File: src/rtl/sensor_pkg.sv
// Shared state type and default sizing for the line-sensor frame sequencer.
package sensor_pkg;

  typedef enum logic [1:0] {
    IDLE,
    INTEG,
    READOUT,
    DONE
  } state_e;

  localparam int unsigned DIV_DEF     = 8;
  localparam int unsigned DIV_W_DEF   = 16;
  localparam int unsigned PERIOD_DEF  = 40000;
  localparam int unsigned HIGH_DEF    = 6000;
  localparam int unsigned INT_W_DEF   = 21;
  localparam int unsigned PIX_DEF     = 1024;
  localparam int unsigned PIX_W_DEF   = 11;
  localparam int unsigned FRAME_CNT_W = 16;

endpackage

File: src/rtl/eoc_sync_edge.sv
// Two-flop synchroniser for an asynchronous strobe plus a registered rising-edge pulse.
// A 0->1 input change sampled at edge k gives sig_rise high from edge k+2 to k+3.
module eoc_sync_edge (
  input  logic FPGA_CLK,
  input  logic FPGA_RST,
  input  logic sig_in,
  output logic sig_rise
);

  logic sync1_q, sync2_q, hist_q, rise_q;

  always_ff @(posedge FPGA_CLK or negedge FPGA_RST) begin
    if (!FPGA_RST) begin
      sync1_q <= 1'b0;
      sync2_q <= 1'b0;
      hist_q  <= 1'b0;
      rise_q  <= 1'b0;
    end else begin
      sync1_q <= sig_in;
      sync2_q <= sync1_q;
      hist_q  <= sync2_q;
      rise_q  <= sync2_q & ~hist_q;
    end
  end

  assign sig_rise = rise_q;

endmodule

File: src/rtl/sensor_frame_seq.sv
// Frame sequencer: free-running sensor clock divider, ST integration pulse and EOC pixel counter.
// Define SENSOR_FRAME_SEQ_EOC_TIMEOUT_EN to add the READOUT timeout and sticky ERR flag.
module sensor_frame_seq
  import sensor_pkg::*;
#(
  parameter int unsigned DIV    = DIV_DEF,
  parameter int unsigned DIV_W  = DIV_W_DEF,
  parameter int unsigned PERIOD = PERIOD_DEF,
  parameter int unsigned HIGH   = HIGH_DEF,
  parameter int unsigned INT_W  = INT_W_DEF,
  parameter int unsigned PIX    = PIX_DEF,
  parameter int unsigned PIX_W  = PIX_W_DEF
`ifdef SENSOR_FRAME_SEQ_EOC_TIMEOUT_EN
  ,
  parameter int unsigned TIMEOUT = 65535
`endif
) (
  input  logic                   FPGA_CLK,
  input  logic                   FPGA_RST,
  input  logic                   START,
  input  logic                   CONT,
  input  logic                   EOC,
  output logic                   SENSOR_CLK,
  output logic                   ST,
  output logic                   BUSY,
  output logic                   FRAME_DONE,
  output logic [PIX_W-1:0]       EOC_COUNT,
  output logic [FRAME_CNT_W-1:0] FRAME_CNT,
  output logic                   ERR
);

  localparam logic [DIV_W-1:0] DIV_LAST = DIV_W'(DIV - 1);
  localparam logic [INT_W-1:0] INT_LAST = INT_W'(PERIOD - 1);
  localparam logic [INT_W-1:0] ST_ON    = INT_W'(PERIOD - HIGH);
  localparam logic [PIX_W-1:0] PIX_LAST = PIX_W'(PIX - 1);
  localparam logic [PIX_W-1:0] PIX_MAX  = PIX_W'(PIX);

  // Divider runs in every state; tick marks the SENSOR_CLK 0->1 cycle.
  logic [DIV_W-1:0] div_cnt_q;
  logic             sensor_clk_q;
  logic             div_wrap, tick;

  assign div_wrap = (div_cnt_q == DIV_LAST);
  assign tick     = div_wrap & ~sensor_clk_q;

  always_ff @(posedge FPGA_CLK or negedge FPGA_RST) begin
    if (!FPGA_RST) begin
      div_cnt_q    <= '0;
      sensor_clk_q <= 1'b0;
    end else if (div_wrap) begin
      div_cnt_q    <= '0;
      sensor_clk_q <= ~sensor_clk_q;
    end else begin
      div_cnt_q <= div_cnt_q + 1'b1;
    end
  end

  logic eoc_edge;

  eoc_sync_edge u_eoc_sync (
    .FPGA_CLK (FPGA_CLK),
    .FPGA_RST (FPGA_RST),
    .sig_in   (EOC),
    .sig_rise (eoc_edge)
  );

  state_e                 state_q;
  logic [INT_W-1:0]       int_cnt_q, int_cnt_inc;
  logic [PIX_W-1:0]       eoc_cnt_q;
  logic [FRAME_CNT_W-1:0] frame_cnt_q;
  logic                   st_q, busy_q, frame_done_q;
  logic                   start_go, last_pix;

  assign int_cnt_inc = int_cnt_q + 1'b1;
  assign last_pix    = eoc_edge && (eoc_cnt_q == PIX_LAST);

`ifdef SENSOR_FRAME_SEQ_EOC_TIMEOUT_EN
  localparam int unsigned TO_W = $clog2(TIMEOUT + 1);
  localparam logic [TO_W-1:0] TO_LAST = TO_W'(TIMEOUT - 1);

  logic [TO_W-1:0] to_cnt_q;
  logic            err_q;
  // After a timeout CONT alone may not restart; a fresh START clears this.
  logic            cont_blk_q;

  assign start_go = START | (CONT & ~cont_blk_q);
  assign ERR      = err_q;
`else
  assign start_go = START | CONT;
  assign ERR      = 1'b0;
`endif

  always_ff @(posedge FPGA_CLK or negedge FPGA_RST) begin
    if (!FPGA_RST) begin
      state_q      <= IDLE;
      int_cnt_q    <= '0;
      eoc_cnt_q    <= '0;
      frame_cnt_q  <= '0;
      st_q         <= 1'b0;
      busy_q       <= 1'b0;
      frame_done_q <= 1'b0;
`ifdef SENSOR_FRAME_SEQ_EOC_TIMEOUT_EN
      to_cnt_q     <= '0;
      err_q        <= 1'b0;
      cont_blk_q   <= 1'b0;
`endif
    end else begin
      frame_done_q <= 1'b0;
      case (state_q)
        IDLE: begin
`ifdef SENSOR_FRAME_SEQ_EOC_TIMEOUT_EN
          if (START) cont_blk_q <= 1'b0;
`endif
          if (start_go) begin
            state_q   <= INTEG;
            busy_q    <= 1'b1;
            int_cnt_q <= '0;
            eoc_cnt_q <= '0;
          end
        end
        INTEG: begin
          if (tick) begin
            if (int_cnt_q == INT_LAST) begin
              state_q   <= READOUT;
              int_cnt_q <= '0;
              st_q      <= 1'b0;
`ifdef SENSOR_FRAME_SEQ_EOC_TIMEOUT_EN
              to_cnt_q  <= '0;
`endif
            end else begin
              int_cnt_q <= int_cnt_inc;
              st_q      <= (int_cnt_inc >= ST_ON);
            end
          end
        end
        READOUT: begin
          if (last_pix) begin
            state_q      <= DONE;
            eoc_cnt_q    <= PIX_MAX;
            frame_done_q <= 1'b1;
            frame_cnt_q  <= frame_cnt_q + 1'b1;
          end else begin
            if (eoc_edge) eoc_cnt_q <= eoc_cnt_q + 1'b1;
`ifdef SENSOR_FRAME_SEQ_EOC_TIMEOUT_EN
            if (tick) begin
              if (to_cnt_q == TO_LAST) begin
                state_q    <= IDLE;
                busy_q     <= 1'b0;
                err_q      <= 1'b1;
                cont_blk_q <= 1'b1;
              end else begin
                to_cnt_q <= to_cnt_q + 1'b1;
              end
            end
`endif
          end
        end
        DONE: begin
          if (CONT) begin
            state_q   <= INTEG;
            int_cnt_q <= '0;
            eoc_cnt_q <= '0;
          end else begin
            state_q <= IDLE;
            busy_q  <= 1'b0;
          end
        end
        default: begin
          state_q <= IDLE;
          busy_q  <= 1'b0;
        end
      endcase
    end
  end

  assign SENSOR_CLK = sensor_clk_q;
  assign ST         = st_q;
  assign BUSY       = busy_q;
  assign FRAME_DONE = frame_done_q;
  assign EOC_COUNT  = eoc_cnt_q;
  assign FRAME_CNT  = frame_cnt_q;

endmodule

File: config.mk
export PLATFORM = asap7
export DESIGN_NAME = sensor_frame_seq
export DESIGN_NICKNAME = d
export VERILOG_FILES = /design/src/rtl/sensor_pkg.sv /design/src/rtl/eoc_sync_edge.sv /design/src/rtl/sensor_frame_seq.sv
export SDC_FILE = /design/constraint.sdc
export NUM_CORES = 1
export LEC_CHECK = 0
export BUFFER_PORTS_ARGS = -buffer_cell BUFx2_ASAP7_75t_R
export CAP_MARGIN = 15
export CORE_MARGIN = 1
export CORE_UTILIZATION = 48
export CORNER = TC
export DETAILED_ROUTE_END_ITERATION = 10
export GPL_ROUTABILITY_DRIVEN = 0
export GPL_TIMING_DRIVEN = 0
export MAX_ROUTING_LAYER = M5
export PLACE_DENSITY_LB_ADDON = 0.25
export SYNTH_ARGS = -nofsm -noshare
export SYNTH_HDL_FRONTEND = slang
export SYNTH_HIERARCHICAL = 1
export SYNTH_MINIMUM_KEEP_SIZE = 0
export SYNTH_SLANG_ARGS = --single-unit
export TNS_END_PERCENT = 100
File: constraint.sdc
# times in ps, capacitances in fF
create_clock -name FPGA_CLK -period 1080 [get_ports FPGA_CLK]
set_input_delay 216 -clock FPGA_CLK [delete_from_list [all_inputs] [get_ports FPGA_CLK]]
set_output_delay 216 -clock FPGA_CLK [all_outputs]
set_load 1 [all_outputs]
==> results.py, run 1 <==
metrics = {
    "floorplan": {
        "chipHeight_um": 12.9,
        "die_area_sq_um": 167,
        "start_util": 0.487,
        "core-area_sq_um": 118,
        "rows": 40,
        "die_w_um": 12.9,
        "io-pin-count": 37,
    },
    "routing": {
        "route.top_layer_used": "M5",
        "wl_m4_um": 72,
        "drt-vias-per-instance": 6.66,
        "dr_wl_m3_um": 479,
        "wl_m2_um": 386,
        "wl_per_cell_um": 1.66,
        "dr_total_vias": 3905,
        "postRouteAntennaNets": 0,
        "first_iter_violations": 76,
        "wl_um": 971,
        "route.detailed.drc": 0,
        "dr.pass1.iters": 4,
    },
    "clock_tree": {
        "insertion_delay_ps": 64,
        "clk_pin_slew_ps": 23,
        "post_cts_resized": 0,
        "clock-root-buffer": "BUFx4",
        "ctsHoldBuffers": 0,
        "clock_sinks": 74,
        "cts_tree": "done",
        "clk_path_buf_depth": 2,
        "postCtsSetupBuffers": 0,
        "cts_max_level": 3,
        "cts_buffers": 9,
    },
    "yosys": {
        "async_flop_share": 1.00,
        "ys.flop_type": "DFFASRHQNx1",
        "yosysTopAreaCellShare": 0.489,
        "synth_seq_area_share": 0.489,
        "ys_seq_elements": 74,
        "yosysUniqueCellTypes": 34,
        "avgSynthCellArea_sq_um": 0.150,
        "yosysWarnings": 33,
        "postSynthCellCount": 382,
        "syn-cell-area_sq_um": 57.4,
        "synth_area_leaders": "DFFASRHQNx1 (49%), OAI21x1 (5.3%), AO21x1 (4.3%)",
        "yosys.area.top_type": "DFFASRHQNx1",
    },
    "setup_path": {
        "required_ps": 1125,
        "end_kind": "flip-flop",
        "cpPeakStageDelay_ps": 69,
        "critPathArrivalTime_ps": 472,
        "cp-endpoint": "FRAME_CNT[12]",
        "worstReg2RegStart": "EOC_COUNT[0]",
        "r2r_end": "FRAME_CNT[12]",
        "crit_type": "flip-flop to flip-flop",
        "path_delay_family": "simple AND/OR/NAND/NOR gates",
        "critPathMaxFanout": 9,
        "crit_path_top_delay_cell": "OR5x1",
        "ff2ff_setup_slack_ps": 653,
        "critPathLaunch": "EOC_COUNT[0]",
        "worstPathCellList": "BUFx6f, OR5x1, OR5x1, OR4x1, OR4x2, OR4x1, XNOR2x1",
        "cp.depth": 7,
        "reg2reg_depth": 7,
        "startpoint_type": "flip-flop",
        "crit_buf_inv": 1,
    },
    "sta": {
        "slew_headroom": 0.622,
        "clock_skew_ps": 4.58,
        "hold_viol": 0,
        "worst_slew_pin_slew_ps": 121,
        "period_needed_ps": 427,
        "rsz0062_at_grt": "false",
        "setup_violations": 0,
        "finalCritPeriodShare": 0.396,
        "fmax_ghz": 2.34,
        "fin_tns_setup_ps": 0,
        "final-max-slew-violation-count": 0,
    },
    "pwr": {
        "peakVddDrop_v": 0.000862,
        "pwr-share-clk": 0.480,
        "leakage_nw": 53.2,
        "seq_power_share": 0.460,
        "p_total_w": 0.000104,
        "combPwrFrac": 0.061,
        "p_per_area_mw_per_mm2": 1540,
        "power.internal_w": 0.0000705,
        "netSwitchingFraction": 0.324,
        "netSwitchingPower_w": 0.0000338,
    },
    "final_layout": {
        "seq_area_sq_um": 28.1,
        "layout.nets": 507,
        "diodes": 0,
        "final_area_sq_um": 67.6,
        "drive_gt1_frac": 0.275,
        "fillers": 635,
        "areaGrowthSynthToFinish_pct": 17.8,
        "multi_input_comb_area_sq_um": 26.0,
    },
    "grt": {
        "grt_pass1_wl_um": 1650,
        "grt_pass1_vias": 3557,
        "grt.overflow.total": 0,
        "grt_max_degree": 29,
        "grt_usage": 0.0985,
    },
    "run_status": {
        "outcome": "finished clean",
    },
    "placement": {
        "portBuffers": 35,
        "dpl-instance-area_sq_um": 66.1,
        "place_hpwl_um": 733,
    },
    "job": {
        "timing.max_cap.violations": 0,
    },
    "worst_hold_path": {
        "hp-class": "flip-flop to flip-flop",
        "hp-start": "u_eoc_sync/sync1_q",
    },
}
how the worst min path moves through the flow:
stage | cells after the start | to | slack [ps]
detailed placement | 1 | u_eoc_sync/sync2_q | 47
global placement | 1 | u_eoc_sync/sync2_q | 48
finish | 1 | u_eoc_sync/sync2_q | 43
CTS | 1 | u_eoc_sync/sync2_q | 44
floorplan | 1 | u_eoc_sync/sync2_q | 47
global route | 1 | u_eoc_sync/sync2_q | 47
Yosys cell counts, drive strengths merged (5+ instances only):
cell and n:
OAI21 26, AO21 28, BUF 11, OA21 18, OR2 12, NOR2 9, OR5 5, INV 52
DFFASRHQN 74, AND2 14, XOR2 10, AND3 12, OR4 24, NAND2 13, AND4 7, XNOR2 18
OR3 22
cells in the final DEF (no fill, tap or decap), drive strengths merged:
cell type	synthesis	final
AOI22	1	1
BUF	11	59
XOR2	10	10
AND5	4	4
OR3	22	22
AO32	4	4
OR2	12	12
NOR3	2	2
NOR2	9	9
OA31	1	1
OAI21	26	26
OA211	4	4
INV	52	56
TIELO	1	1
AND4	7	7
NAND2	13	13
OR5	5	5
AO22	3	3
XNOR2	18	18
AO221	2	2
AND3	12	12
OA21	18	18
OA22	1	1
AND2	14	14
AOI21	2	2
TIEHI	2	74
OR4	24	24
AO21	28	28
DFFASRHQN	74	74
registers in the layout, indices dropped and copies added, names as in the netlist:
name and count:
SENSOR_CLK 1, u_eoc_sync/sig_rise 1, FRAME_CNT 16, u_eoc_sync/sync1_q 1
u_eoc_sync/hist_q 1, u_eoc_sync/sync2_q 1, int_cnt_q 21, BUSY 1
EOC_COUNT 11, state_q 2, div_cnt_q 16, ST 1
FRAME_DONE 1
cell type report:
class	instances	share of cell area
Timing Repair Buffer	37	0.0472
Tie cell	75	0.0485
Inverter	52	0.0343
Buffer	11	0.0129
Clock inverter	4	0.00475
Tap cell	80	0.0345
Sequential cell	74	0.415
Clock buffer	11	0.0177
Multi-Input combinational cell	242	0.385
power groups by stage:
stage                     Clock [W]  Combinational [W]  Sequential [W]
after CTS                 0.0000506         0.00000633       0.0000480
after floorplan                   0         0.00000339       0.0000494
after detailed placement          0         0.00000631       0.0000495
after global placement            0         0.00000551       0.0000495
after global routing      0.0000532         0.00000688       0.0000480
final                     0.0000500         0.00000635       0.0000480
layer usage:
metal,track usage,vias to the layer above
M6,-,0
M7,-,-
M5,0.0296,0
M2,0.178,2212
M3,0.144,179
M1,-,1478
M4,0.0216,36
cells by family after synthesis:
logic type             count (synthesis)  synth area share
AND/OR/NAND/NOR                      124             0.205
buffers and inverters                 63            0.0556
XOR/XNOR                              28            0.0793
AO/OA/AOI/OAI                         90             0.169
other                                  3           0.00229
flip-flops                            74             0.489
per-stage QoR:
step	utilization	hold WS [ps]	cells	worst slack (ps)
after floorplan	-	46.6	454	677
after global placement	0.555	47.7	569	659
after detailed placement	0.561	47.4	571	655
after CTS	0.574	44.2	586	655
after global routing	0.574	47.4	586	643
final	0.574	43.2	586	653
No activity file was read; power rests on OpenSTA's default activity.
==> run 2: changes to the inputs <==
clock period = 420 ps   (was 1080 ps; I/O delays follow)
==> results.py, run 2 (synthesis gave the netlist of run 1 again) <==
metrics = {
    "setup_path": {
        "critPathMaxFanout": 7,
        "crit_path_top_delay_cell": "DFFASRHQNx1",
        "worstPathCellList": "OR5x1, OR5x1, OR4x1, OR4x2, OR4x1, XNOR2x1",
        "cpPeakStageDelay_ps": 83,
        "critPathArrivalTime_ps": 451,
        "end_kind": "flip-flop",
        "path_delay_family": "simple AND/OR/NAND/NOR gates",
        "crit_type": "flip-flop to flip-flop",
        "cp.depth": 6,
        "startpoint_type": "flip-flop",
        "required_ps": 465,
        "reg2reg_depth": 6,
        "crit_buf_inv": 0,
    },
    "pwr": {
        "p_per_area_mw_per_mm2": 3950,
        "leakage_nw": 54.0,
        "netSwitchingFraction": 0.324,
        "power.internal_w": 0.000181,
        "pwr-share-clk": 0.480,
        "combPwrFrac": 0.061,
        "seq_power_share": 0.460,
        "peakVddDrop_v": 0.00221,
        "netSwitchingPower_w": 0.0000868,
    },
    "grt": {
        "grt_usage": 0.0985,
        "grt_pass1_vias": 3558,
        "grt_pass1_wl_um": 1650,
        "grt_max_degree": 29,
        "grt.overflow.total": 0,
    },
    "clock_tree": {
        "post_cts_resized": 0,
        "clock-root-buffer": "BUFx4",
        "clk_path_buf_depth": 2,
        "cts_max_level": 3,
        "insertion_delay_ps": 64,
        "cts_tree": "done",
        "cts_buffers": 9,
        "ctsHoldBuffers": 0,
        "clock_sinks": 74,
        "clk_pin_slew_ps": 23,
    },
    "floorplan": {
        "io-pin-count": 37,
        "rows": 40,
        "start_util": 0.487,
        "die_area_sq_um": 167,
        "die_w_um": 12.9,
        "core-area_sq_um": 118,
        "chipHeight_um": 12.9,
    },
    "job": {
        "timing.max_cap.violations": 0,
    },
    "routing": {
        "first_iter_violations": 69,
        "route.detailed.drc": 0,
        "dr_total_vias": 3950,
        "wl_per_cell_um": 1.66,
        "dr.pass1.iters": 4,
        "wl_um": 978,
        "postRouteAntennaNets": 0,
        "drt-vias-per-instance": 6.69,
    },
    "final_layout": {
        "largest_reg_flops": 21,
        "drive_gt1_frac": 0.280,
        "diodes": 0,
        "fin_cells": 590,
        "areaGrowthSynthToFinish_pct": 18.4,
        "layout.nets": 511,
        "final_area_sq_um": 67.9,
        "layout_common_cells": "DFFASRHQNx1 (74), TIEHIx1 (74), INVx1 (51), BUFx2 (46), AO21x1 (28)",
        "top_register": "int_cnt_q",
    },
    "run_status": {
        "outcome": "finished clean",
    },
    "sta": {
        "worst_slew_pin_slew_ps": 119,
        "layout_setup_ws_ps": 14.6,
        "setup_violations": 0,
        "fmax_ghz": 2.47,
        "hold_viol": 0,
        "finalCritPeriodShare": 0.965,
        "final-max-slew-violation-count": 0,
        "clock_skew_ps": 4.64,
        "slew_headroom": 0.627,
        "period_needed_ps": 405,
        "rsz0062_at_grt": "false",
    },
    "worst_hold_path": {
        "hold_depth": 1,
        "hp-class": "input port to flip-flop",
    },
    "placement": {
        "portBuffers": 35,
        "place_hpwl_um": 733,
        "pre_cts_ws_ps": -5.42,
        "placed_cells": 571,
        "dpl-instance-area_sq_um": 66.1,
    },
}
run 2: cell types whose count changed in the layout (fill, tap and decap cells not counted):
cell / change
BUFx3: +4
run 2: worst register-to-register path: stages (launching register included):
cell and delay (ps):
DFFASRHQNx1 83, OR5x1 58, OR5x1 63, OR4x1 57, OR4x2 63, OR4x1 48
XNOR2x1 15
run 2: final timing paths:
kind	to	from	slack (ps)
hold / removal	u_eoc_sync/sync1_q	EOC	20
min in group asynchronous	int_cnt_q[11]	FPGA_RST	34
setup reg to reg	FRAME_CNT[12]	EOC_COUNT[1]	15
setup / recovery	FRAME_CNT[12]	EOC_COUNT[1]	15
max in group asynchronous	FRAME_CNT[10]	FPGA_RST	303
hold reg to reg	u_eoc_sync/sync2_q	u_eoc_sync/sync1_q	43
run 2: power groups by stage:
stage | sequential, W | combinational, W | clock, W
finish | 0.000123 | 0.0000162 | 0.000129
global route | 0.000123 | 0.0000176 | 0.000137
CTS | 0.000123 | 0.0000162 | 0.000130
detailed placement | 0.000127 | 0.0000162 | 0
global placement | 0.000127 | 0.0000141 | 0
floorplan | 0.000127 | 0.00000866 | 0
run 2: layout make-up:
| cell class | count | area [sq um] |
|---|---|---|
| Buffer | 11 | 0.875 |
| Clock buffer | 11 | 1.20 |
| Clock inverter | 4 | 0.321 |
| Fill cell | 640 | 49.9 |
| Inverter | 52 | 2.32 |
| Multi-Input combinational cell | 242 | 26.0 |
| Sequential cell | 74 | 28.1 |
| Tap cell | 80 | 2.33 |
| Tie cell | 75 | 3.28 |
| Timing Repair Buffer | 41 | 3.54 |
run 2: through the flow:
| stage | setup TNS, ps | power (W) | util | hold slack (ps) |
|---|---|---|---|---|
| after floorplan | 0 | 0.000136 | - | 46.6 |
| after global placement | -1.31 | 0.000141 | 0.555 | 47.7 |
| after detailed placement | -9.47 | 0.000143 | 0.561 | 47.4 |
| after CTS | 0 | 0.000270 | 0.574 | 18.5 |
| after global routing | 0 | 0.000278 | 0.577 | 14.6 |
| final | 0 | 0.000268 | 0.577 | 20.4 |
run 2: what timing repair did:
| action | CTS | global route |
|---|---|---|
| setup buffers | 0 | 4 |
| setup endpoints to repair | 2 | 4 |
| pin swaps | 1 | 2 |
run 2: routing by layer:
layer  routed length [um]  part of all wire  vias up  track usage
M6                      0                 0        0            -
M4                     77             0.079       40       0.0216
M5                     33             0.034        0       0.0296
M7                      0                 0        -            -
M3                    483              0.49      211        0.144
M2                    382              0.39     2213        0.178
M1                      -                 -     1486            -
==> run 3: changes to the inputs <==
CORE_UTILIZATION = 45   (was 48)
==> results.py, run 3 (synthesis gave the netlist of run 1 again) <==
metrics = {
    "floorplan": {
        "rows": 41,
        "io-pin-count": 37,
        "chipHeight_um": 13.3,
        "die_w_um": 13.3,
        "core-area_sq_um": 124,
        "start_util": 0.462,
        "die_area_sq_um": 177,
    },
    "setup_path": {
        "ff2ff_setup_slack_ps": 11,
        "required_ps": 466,
        "crit_type": "flip-flop to flip-flop",
        "critPathMaxFanout": 9,
        "end_kind": "flip-flop",
        "critPathArrivalTime_ps": 454,
        "startpoint_type": "flip-flop",
        "crit_path_top_delay_cell": "OR5x1",
        "worstPathCellList": "BUFx6f, OR5x1, OR5x1, OR4x1, OR4x2, OR4x1, XNOR2x1",
        "cpPeakStageDelay_ps": 66,
    },
    "grt": {
        "grt_max_degree": 22,
        "grt_pass1_vias": 3636,
        "grt_pass1_wl_um": 1670,
        "grt_usage": 0.0939,
        "grt.overflow.total": 0,
    },
    "pwr": {
        "seq_power_share": 0.437,
        "peakVddDrop_v": 0.00230,
        "combPwrFrac": 0.060,
        "netSwitchingPower_w": 0.0000875,
        "leakage_nw": 54.1,
        "power.internal_w": 0.000195,
        "pwr-share-clk": 0.503,
        "netSwitchingFraction": 0.310,
        "p_per_area_mw_per_mm2": 4140,
    },
    "job": {
        "timing.max_cap.violations": 0,
    },
    "routing": {
        "wl_um": 986,
        "wl_per_cell_um": 1.67,
        "first_iter_violations": 98,
        "dr_total_vias": 3874,
        "dr.pass1.iters": 4,
        "postRouteAntennaNets": 0,
        "route.detailed.drc": 0,
        "drt-vias-per-instance": 6.57,
    },
    "clock_tree": {
        "clock_sinks": 74,
        "clock-root-buffer": "BUFx4",
        "cts_buffers": 9,
        "cts_tree": "done",
        "insertion_delay_ps": 64,
        "clk_pin_slew_ps": 23,
        "ctsHoldBuffers": 0,
        "clk_path_buf_depth": 2,
        "cts_max_level": 3,
    },
    "run_status": {
        "outcome": "finished clean",
    },
    "final_layout": {
        "layout.nets": 509,
        "final_util": 0.548,
        "final_area_sq_um": 68.1,
        "areaGrowthSynthToFinish_pct": 18.7,
        "layout_common_cells": "DFFASRHQNx1 (74), TIEHIx1 (74), INVx1 (51), BUFx2 (45), AO21x1 (28)",
        "largest_reg_flops": 21,
        "drive_gt1_frac": 0.278,
        "diodes": 0,
        "top_register": "int_cnt_q",
    },
    "sta": {
        "hold_viol": 0,
        "clock_skew_ps": 4.13,
        "fmax_ghz": 2.45,
        "period_needed_ps": 409,
        "worst_slew_pin_slew_ps": 104,
        "slew_headroom": 0.676,
        "final-max-slew-violation-count": 0,
        "fin_tns_setup_ps": 0,
        "whs_ps": 20.2,
        "finalCritPeriodShare": 0.973,
        "setup_violations": 0,
    },
    "placement": {
        "portBuffers": 35,
        "place_hpwl_um": 732,
        "dpl-instance-area_sq_um": 66.3,
    },
    "worst_hold_path": {
        "hp-class": "input port to flip-flop",
    },
}
[run 3: path summary, 6_finish.rpt]
check / cells after the start / startpoint / to
max in group asynchronous: 4 / FPGA_RST / EOC_COUNT[1]
setup / recovery: 7 / EOC_COUNT[0] / FRAME_CNT[12]
hold reg to reg: 1 / u_eoc_sync/sync1_q / u_eoc_sync/sync2_q
hold / removal: 1 / EOC / u_eoc_sync/sync1_q
setup reg to reg: 7 / EOC_COUNT[0] / FRAME_CNT[12]
min in group asynchronous: 1 / FPGA_RST / FRAME_CNT[10]
[run 3: per-layer routing]
metal | vias up | track usage | wire length, um
M6 | 0 | - | 0
M7 | - | - | 0
M2 | 2213 | 0.171 | 412
M3 | 145 | 0.134 | 480
M1 | 1482 | - | -
M5 | 0 | 0.0329 | 38
M4 | 34 | 0.0192 | 55
[run 3: what timing repair did]
action,CTS,global route
setup buffers,0,1
resized for setup,0,0
setup endpoints to repair,0,5
[run 3: power groups by stage]
stage,Clock [W],Sequential [W],Combinational [W]
2_1_floorplan,0,0.000127,0.00000866
3_3_place_gp,0,0.000127,0.0000141
3_5_place_dp,0,0.000127,0.0000168
4_1_cts,0.000145,0.000123,0.0000168
5_1_grt,0.000151,0.000123,0.0000182
6_report,0.000142,0.000123,0.0000169
[run 3: final cells by class]
class / count / area, sq um
Tap cell: 82 / 2.39
Timing Repair Buffer: 39 / 3.48
Clock inverter: 3 / 0.262
Clock buffer: 12 / 1.47
Sequential cell: 74 / 28.1
Tie cell: 75 / 3.28
Multi-Input combinational cell: 242 / 26.0
Fill cell: 670 / 56.2
Inverter: 52 / 2.32
Buffer: 11 / 0.875
[run 3: worst max-delay path, delay by kind of cell, from the launching register on]
kind / cells / cell delay [ps]
xor+xnor: 1 / 14
flops: 1 / 62
buf+inv: 1 / 25
simple gates: 5 / 287
[run 3: per-stage QoR]
stage	instances	total power, W	setup WS, ps
2_1_floorplan	454	0.000136	16.7
3_3_place_gp	571	0.000141	0.544
3_5_place_dp	574	0.000144	-0.0697
4_1_cts	589	0.000285	0.810
5_1_grt	590	0.000293	-0.0216
6_report	590	0.000282	11.5
